$ cat src/rtl/rr_arbiter8_pkg.sv
// Shared constants and state encoding for the 8-way round-robin arbiter.
package rr_arbiter8_pkg;

    localparam int unsigned N                = 8;
    localparam int unsigned IDW              = 3;
    localparam int unsigned CNTW             = 8;
    localparam int unsigned MAX_HOLD_DEFAULT = 15;

    typedef enum logic [0:0] {
        ST_IDLE  = 1'b0,
        ST_GRANT = 1'b1
    } state_t;

endpackage

$ cat src/rtl/prio_enc8.sv
// Combinational 8-to-3 priority encoder; the lowest set index wins.
import rr_arbiter8_pkg::*;

module prio_enc8 (
    input  logic [N-1:0]   d,
    input  logic           en,
    output logic [IDW-1:0] a,
    output logic           v
);

    // Descending scan so the lowest set bit is written last.
    always_comb begin
        a = '0;
        v = en && (|d);
        if (en) begin
            for (int i = N - 1; i >= 0; i--) begin
                if (d[i]) a = IDW'(i);
            end
        end
    end

endmodule

$ cat src/rtl/rr_arbiter8.sv
// Round-robin arbiter for 8 requesters with a bounded hold time per grant.
import rr_arbiter8_pkg::*;

module rr_arbiter8 #(
    parameter int unsigned MAX_HOLD = MAX_HOLD_DEFAULT
) (
    input  logic           clk,
    input  logic           rst_n,
    input  logic           en,
    input  logic [N-1:0]   req,
    input  logic           owner_release,
    output logic [N-1:0]   gnt,
    output logic [IDW-1:0] gnt_id,
    output logic           gnt_valid,
    output logic           timeout
);

    state_t          state_q, state_d;
    logic [IDW-1:0]  ptr_q, ptr_d;
    logic [CNTW-1:0] cnt_q, cnt_d;
    logic [N-1:0]    gnt_d;
    logic [IDW-1:0]  gnt_id_d;
    logic            gnt_valid_d;
    logic            timeout_d;

    logic [N-1:0]    req_rot;
    logic [IDW-1:0]  enc_a;
    logic            enc_v;
    logic [IDW-1:0]  winner;
    logic            normal_exit;
    logic            hold_expired;

    // Rotate right by ptr so the search starts at ptr; map the result back.
    assign req_rot = (req >> ptr_q) | (req << (4'd8 - 4'(ptr_q)));
    assign winner  = enc_a + ptr_q;

    prio_enc8 u_enc (
        .d  (req_rot),
        .en (en),
        .a  (enc_a),
        .v  (enc_v)
    );

    assign normal_exit  = owner_release || !req[gnt_id] || !en;
    assign hold_expired = (cnt_q == CNTW'(MAX_HOLD - 1));

    always_comb begin
        state_d     = state_q;
        ptr_d       = ptr_q;
        cnt_d       = cnt_q;
        gnt_d       = gnt;
        gnt_id_d    = gnt_id;
        gnt_valid_d = gnt_valid;
        timeout_d   = 1'b0;

        case (state_q)
            ST_IDLE: begin
                gnt_d       = '0;
                gnt_valid_d = 1'b0;
                if (enc_v) begin
                    gnt_d       = N'(1) << winner;
                    gnt_id_d    = winner;
                    gnt_valid_d = 1'b1;
                    cnt_d       = '0;
                    state_d     = ST_GRANT;
                end
            end
            ST_GRANT: begin
                if (normal_exit || hold_expired) begin
                    gnt_d       = '0;
                    gnt_valid_d = 1'b0;
                    ptr_d       = gnt_id + IDW'(1);
                    timeout_d   = hold_expired && !normal_exit;
                    state_d     = ST_IDLE;
                end else begin
                    cnt_d = cnt_q + CNTW'(1);
                end
            end
            default: state_d = ST_IDLE;
        endcase
    end

    always_ff @(posedge clk) begin
        if (!rst_n) begin
            state_q   <= ST_IDLE;
            ptr_q     <= '0;
            cnt_q     <= '0;
            gnt       <= '0;
            gnt_id    <= '0;
            gnt_valid <= 1'b0;
            timeout   <= 1'b0;
        end else begin
            state_q   <= state_d;
            ptr_q     <= ptr_d;
            cnt_q     <= cnt_d;
            gnt       <= gnt_d;
            gnt_id    <= gnt_id_d;
            gnt_valid <= gnt_valid_d;
            timeout   <= timeout_d;
        end
    end

endmodule

$ cat config.mk
export PLATFORM = asap7
export DESIGN_NAME = rr_arbiter8
export DESIGN_NICKNAME = d
export VERILOG_FILES = /design/src/rtl/rr_arbiter8_pkg.sv /design/src/rtl/prio_enc8.sv /design/src/rtl/rr_arbiter8.sv
export SDC_FILE = /design/constraint.sdc
export NUM_CORES = 1
export LEC_CHECK = 0
export ABC_AREA = 1
export BUFFER_PORTS_ARGS = -buffer_cell BUFx4_ASAP7_75t_R
export CELL_PAD_IN_SITES_DETAIL_PLACEMENT = 1
export CELL_PAD_IN_SITES_GLOBAL_PLACEMENT = 2
export CORE_UTILIZATION = 37
export CORNER = BC
export CTS_CLUSTER_DIAMETER = 8
export DETAILED_ROUTE_END_ITERATION = 10
export GPL_ROUTABILITY_DRIVEN = 0
export PLACE_DENSITY = 0.83
export REMOVE_ABC_BUFFERS = 1
export SETUP_SLACK_MARGIN = 50.0
export SKIP_LAST_GASP = 1
export SLEW_MARGIN = 20
export SYNTH_ARGS = -nofsm -noshare
export SYNTH_HDL_FRONTEND = slang
export SYNTH_HIERARCHICAL = 1
export SYNTH_MINIMUM_KEEP_SIZE = 0
export SYNTH_SLANG_ARGS = --single-unit
export TNS_END_PERCENT = 50
$ cat constraint.sdc
# times in ps, capacitances in fF
create_clock -name clk -period 430 [get_ports clk]
set_input_delay 43 -clock clk [delete_from_list [all_inputs] [get_ports clk]]
set_output_delay 43 -clock clk [all_outputs]
set_load 1 [all_outputs]
==> summary.txt, run 1 <==
Yosys
  – Commonest cells post-synth: INVx1, NAND2x1, NOR2x1
  – Synth Instances: between 200 and 300
  – Dominant cells by area after synthesis: DFFHQNx1, NAND2x1, NOR2x1
  – Yosys reg bits: 25
  – Ys async rst share: 0%
  – Dominant cell by count in the synthesized netlist: INVx1
  – Cell Area, Synth: 31.2 um2
  – Yosys top cell area share: 23.4%
  – Post-synth top flop: DFFHQNx1
  – Synth area leader: DFFHQNx1
  – Sequential area share after synthesis: 23.4%
  – Synthesized area per cell: 0.110 um2
  – Synth unique cells: 29
  – Yosys warns: 33

Drt
  – Avg Vias per Cell: 5.90
  – Routed wire per std cell: 1.55 um
  – Antenna Nets Post-Route: 0
  – DRT Pass-1 Iters: 2
  – Routed vias: ~2.2k
  – 1st-iter DRT viols: 48
  – DRC: 0
  – Detailed Route WL: 576 um

Timing
  – Worst slew pin tran: 94.9 ps
  – Setup TNS Final: 0 ps
  – Setup violations, final: 0
  – Min Hold Slack: 27.5 ps
  – Tcrit/Tclk final: 84.5%
  – Fmax: 2750 MHz
  – Crit path time final: 364 ps
  – Unrepaired setup endpoints after global routing: no
  – Endpoints failing hold: 0
  – Final Skew: 4.69 ps
  – Slew headroom: 70.3%
  – Final Slew Violations: 0
  – Setup slack after layout: 66.5 ps

Floorplanning
  – Core ar.: 81.3 um2
  – Initial Util: 38.3%
  – Ports: 25
  – Row count: 33
  – Die Y: 11.2 um
  – Die Width: 11.2 um
  – Die area: 125 um2

Pwr
  – Static Leak: 0.0221 uW
  – VDD IR-drop max: 0.00254 V
  – Pwr dens: 8030 nW/um2

Worst setup path
  – Worst Setup SP: ptr_q[1]$_SDFFE_PN0P_
  – Crit Path Max Fanout: 8
  – Worst Setup Start Kind: flop
  – R2r startpoint: ptr_q[1]$_SDFFE_PN0P_
  – R2R Setup Slk: 66 ps
  – Crit path capture: gnt[4]$_SDFFE_PN0P_
  – Crit-path cells: INVx2, NAND2x1, NAND2x2, INVx2, OA21x2, INVx1, AO221x1, INVx1, AOI21x1, OAI21x1, NAND2x1, AOI21x1, NAND2x1, FAx1, XOR2x2, XOR2x2, INVx1, AND2x2, OA21x2
  – Crit-path slowest cell: DFFHQNx2
  – Worst R2R Path Depth: 19
  – Worst reg2reg endpoint: gnt[4]$_SDFFE_PN0P_
  – CP endpoint kind: flop
  – Worst path max stage delay: 56 ps
  – Crit Path Category: reg2reg
  – Crit path DAT: 396 ps
  – Worst EP required: 462 ps

CTS
  – CTS Hold Buffers Added: 0
  – Num CTS Buffers: 3
  – CTS tree: built
  – Root Buffer: BUFx2
  – Clk sinks: 25
  – Reg clk slew, reported paths: 37 ps
  – Worst-Skew Late Latency: about 40 ps
  – CTS H-tree lvls: 1
  – Worst-case clock buffer depth: 2

Place
  – Final HPWL DP: 478 um
  – DP Worst Slack: 41.8 ps
  – Count of buffers from port buffering: 24

Global routing
  – GRT Max-Usage Layer: M2
  – Largest net degree at the start of global routing: 18
  – Number of global-route vias before repair: ~2.2k
  – Congestion Overflow GR: 0
  – Total global-route track usage: 5.73%
  – M3 Resource Use GR: 12.1%
  – M4 Resource Use GR: 1.43%
  – First-pass GRT wire length: 949 um
  – Grt M2 use: between 10% and 20%

Layout
  – Synthesis-to-layout area growth: 14.4%
  – Fin nets: 320
  – ANT cells: 0
  – Filler cells: 568
  – Fraction of layout cells with a size suffix above 1: 35.3%
  – Fin util: 43.8%

Run
  – Max Cap Viol: 0

Run status
  – Status: completed

Hold path
  – Hold Path Class: in2reg
==> flip-flops by register name, indices dropped and copies added, names as in the netlist <==
name       flops
cnt_q          8
gnt            8
gnt_id         3
gnt_valid      1
ptr_q          3
state_q        1
timeout        1
==> cells in the final DEF, fill, tap and decap left out, types with 4 or more instances in the layout <==
master / n
AND2x2: 19
INVx1: 47
NAND2x1: 33
XOR2x2: 8
AOI21x1: 20
BUFx3: 6
OAI21x1: 9
OA21x2: 24
NOR2x1: 32
NOR2x2: 4
BUFx4: 24
AO21x1: 19
DFFHQNx1: 23
OA211x2: 4
==> critical path, delay by kind of cell (launching register included) <==
kind	cells	cell delay, ps
DFF	1	56
buffers and inverters	5	65
adders and majority gates	1	16
xor gates and xnor gates	2	51
AOI/OAI and AO/OA	6	89
and+or+nand+nor	5	77
==> report_power, final <==
part / total (uW) / internal (uW) / switching [uW] / leakage [uW]
clock: 71.3 / 40.7 / 30.6 / 0.000587
combinational: 115 / 52.4 / 62.4 / 0.0173
sequential: 100 / 93.4 / 6.76 / 0.00418
==> per-layer routing <==
metal  routed length, um  vias to the layer above
M7                     0                        -
M6                     0                        0
M5                    15                        0
M4                    26                       22
M3                   291                       58
M2                   242                     1174
M1                     -                      940
==> area by class of cell <==
cell class | instances | area (um2) | share of cell area (%)
Tap cell | 66 | 1.92 | 5.40
Timing Repair Buffer | 30 | 2.97 | 8.34
Inverter | 51 | 2.38 | 6.67
Clock buffer | 4 | 0.656 | 1.84
Multi-Input combinational cell | 196 | 20.4 | 57.2
Sequential cell | 25 | 7.32 | 20.5
==> repair_timing <==
item | 4_1_cts | 5_1_grt
setup buffers | 0 | 2
gates resized for setup | 1 | 3
cloned | 0 | 0
setup endpoints to repair | 4 | 9
==> kinds of logic after synthesis <==
group / count (synthesis) / share of synthesized area, %
adders and majority gates: 1 / 0.655
DFF: 25 / 23.4
xor gates and xnor gates: 11 / 5.66
buffers and inverters: 62 / 11.4
and+or+nand+nor: 102 / 30.5
AOI/OAI and AO/OA: 82 / 28.4
==> worst min-delay path by stage <==
stage / start / end / slack, ps / cells past startpoint
4_1_cts: rst_n / ptr_q[0]$_SDFFE_PN0P_ / 28 / 3
3_3_place_gp: gnt_valid$_SDFFE_PN0P_ / gnt_valid$_SDFFE_PN0P_ / 42 / 1
6_report: rst_n / ptr_q[0]$_SDFFE_PN0P_ / 28 / 3
5_1_grt: rst_n / ptr_q[0]$_SDFFE_PN0P_ / 27 / 3
3_5_place_dp: gnt_valid$_SDFFE_PN0P_ / gnt_valid$_SDFFE_PN0P_ / 42 / 1
2_1_floorplan: gnt_valid$_SDFFE_PN0P_ / gnt_valid$_SDFFE_PN0P_ / 41 / 1
==> stage by stage <==
step	instance area, um2	power, uW	cells
after global routing	35.6	295	372
after floorplan	30.0	196	272
after global placement	34.7	217	366
final	35.6	286	372
after detailed placement	34.7	217	366
after CTS	35.4	285	370
(Power assumes the default switching activity.)
==> inputs of run 2 (changes only) <==
CORE_UTILIZATION = 34   (was 37)
PLACE_DENSITY = 0.81   (was 0.83)
clock period = 310 ps   (was 430 ps; I/O delays follow)
==> run 2 against run 1 <==
  * The run now ends with setup timing unresolved
  * Critical endpoint unchanged
  * Flip-flop and latch count unchanged
  * Final area increased by 12%
  * Global-route usage increased by 0.29 points
  * Wire length increased by 15%
  * Critical path type unchanged
  * Final cell count increased by 11%
  * Clock-buffer cell count unchanged
==> summary.txt, run 2 (synthesis gave the netlist of run 1 again) <==
Worst setup path
  – Worst Setup Start Kind: flop
  – Worst EP required: ~340 ps
  – Worst R2R Path Depth: 19
  – R2r startpoint: ptr_q[0]$_SDFFE_PN0P_
  – CP endpoint kind: flop
  – Crit Path Max Fanout: 5
  – R2R Setup Slk: -26 ps
  – Crit Path Category: reg2reg
  – Worst reg2reg endpoint: gnt[4]$_SDFFE_PN0P_
  – Crit path DAT: roughly 370 ps

Layout
  – ANT cells: 0
  – Synthesis-to-layout area growth: 28.5%
  – Fin nets: ~360
  – Fraction of layout cells with a size suffix above 1: 46.2%
  – Commonest non-fill, non-tap cells in the layout: INVx1, BUFx3, NOR2x1, NAND2x1
  – Top flop regs: cnt_q x8, gnt x8
  – Filler cells: between 600 and 700
  – Commonest non-fill, non-tap cell in the layout: INVx1
  – Fin cells: 414

Timing
  – Worst slew pin tran: 95.5 ps
  – Endpoints failing hold: 0
  – Slew headroom: 70.2%
  – Tcrit/Tclk final: 108%
  – Setup violations, final: 9
  – Final Slew Violations: 0
  – Setup slack after layout: -26.1 ps
  – Final Skew: 3.20 ps
  – Crit path time final: 336 ps
  – Unrepaired setup endpoints after global routing: yes
  – Fmax: 2980 MHz

CTS
  – CTS Hold Buffers Added: 0
  – Clk sinks: 25
  – Num CTS Buffers: 3
  – CTS tree: built
  – Worst-Skew Late Latency: 38 ps
  – Worst-case clock buffer depth: 2
  – Reg clk slew, reported paths: 33 ps
  – CTS H-tree lvls: 1
  – Root Buffer: BUFx2

Drt
  – Antenna Nets Post-Route: 0
  – Top Layer Used: M5
  – Routed vias: around 2.4k
  – Routed wl M4: 26 um
  – 1st-iter DRT viols: 43
  – M3 routed WL: 345 um
  – Detailed Route WL: 661 um
  – WL M2: 269 um
  – Routed wire per std cell: 1.60 um
  – DRT Pass-1 Iters: 4
  – Avg Vias per Cell: approximately 5.7
  – DRC: 0

Pwr
  – Clock power share: 18.0%
  – Pwr dens: 10300 nW/um2
  – Static Leak: 0.0269 uW
  – VDD IR-drop max: 0.00264 V
  – Flop pwr share: 33.8%
  – Comb pwr share: between 40% and 50%
  – Power Internal: 267 uW
  – Power after layout: 414 uW
  – Switching Power: approximately 150 uW
  – Switching share of total power: 35.4%

Floorplanning
  – Ports: 25
  – Row count: 35
  – Die area: 134 um2
  – Core ar.: 89.8 um2
  – Initial Util: 34.7%
  – Die Y: 11.6 um
  – Die Width: about 12 um

Place
  – DP Worst Slack: -41.6 ps
  – Dpl cells: 399
  – Count of buffers from port buffering: 24
  – Final HPWL DP: 519 um

Hold path
  – Hold Crit Depth: 3
  – Hold Path Class: in2reg
  – Worst hold start: rst_n
  – Hold Path End: ptr_q[0]$_SDFFE_PN0P_

Global routing
  – Congestion Overflow GR: 0
  – Largest net degree at the start of global routing: 17
  – Number of global-route vias before repair: between 2k and 2.5k
  – Total global-route track usage: under 10%
  – First-pass GRT wire length: 1070 um

Run
  – Max Cap Viol: 0

Run status
  – Status: finished with violations
  – Violated checks: setup timing
run 2: worst max-delay path by stage:
stage | startpoint | end | slack [ps] | cells past startpoint
6_report | ptr_q[0]$_SDFFE_PN0P_ | gnt[4]$_SDFFE_PN0P_ | -26 | 19
5_1_grt | ptr_q[0]$_SDFFE_PN0P_ | gnt[7]$_SDFFE_PN0P_ | -37 | 19
4_1_cts | ptr_q[0]$_SDFFE_PN0P_ | gnt[4]$_SDFFE_PN0P_ | -26 | 18
3_5_place_dp | ptr_q[0]$_SDFFE_PN0P_ | gnt[6]$_SDFFE_PN0P_ | -42 | 17
3_3_place_gp | ptr_q[0]$_SDFFE_PN0P_ | gnt[4]$_SDFFE_PN0P_ | -39 | 17
2_1_floorplan | ptr_q[0]$_SDFFE_PN0P_ | gnt[4]$_SDFFE_PN0P_ | -115 | 19
run 2: power groups by stage:
stage               registers (uW)  logic (uW)  clock network [uW]
global placement               144         181                   0
detailed placement             144         181                   0
global route                   141         209                78.7
floorplan                      147         125                   0
finish                         140         200                74.5
CTS                            140         189                76.0
run 2: layout make-up:
cell class                 count  area [um2]  area share (%)
timing repair buffer          68        6.77            16.9
tap                           70        2.04            5.10
multi-input combinational    196        21.0            52.5
inverter                      51        2.43            6.08
sequential                    25        7.32            18.3
clock buffer                   4       0.452            1.13
run 2: layer usage:
metal | vias up | track usage [%]
M1 | 1016 | -
M2 | 1267 | 13.2
M3 | 59 | 12.8
M4 | 22 | 1.40
M5 | 0 | 1.60
M6 | 0 | 0
M7 | - | 0
run 2: timing repair:
item,4_1_cts,5_1_grt
gates cloned,1,0
setup endpoints to repair,21,21
setup buffers,8,2
pin swaps,14,9
resized for setup,9,24
run 2: worst max-delay path: stages (launching register included):
cell      delay (ps)
DFFHQNx2          57
BUFx6f            21
BUFx6f            14
AND2x4            15
NAND2x2            8
OA21x2            17
INVx2              6
AO221x1           24
INVx1              8
AOI21x1            8
OAI21x1           11
NAND2x1            8
AOI21x1           12
NAND2x1           10
FAx1              18
XOR2x2            29
XOR2x2            23
INVx2             10
AND2x2            15
OA21x2            15
run 2: stage by stage:
| step | instance area, um2 | util [%] | TNS, ps | hold WS (ps) |
|---|---|---|---|---|
| after global routing | 40.1 | 44.6 | -327 | 16.4 |
| after floorplan | 30.0 | - | -1829 | 29.8 |
| after CTS | 39.0 | 43.4 | -203 | 15.8 |
| after global placement | 37.5 | 41.7 | -289 | 42.0 |
| after detailed placement | 37.5 | 41.7 | -313 | 41.9 |
| final | 40.1 | 44.6 | -200 | 17.4 |
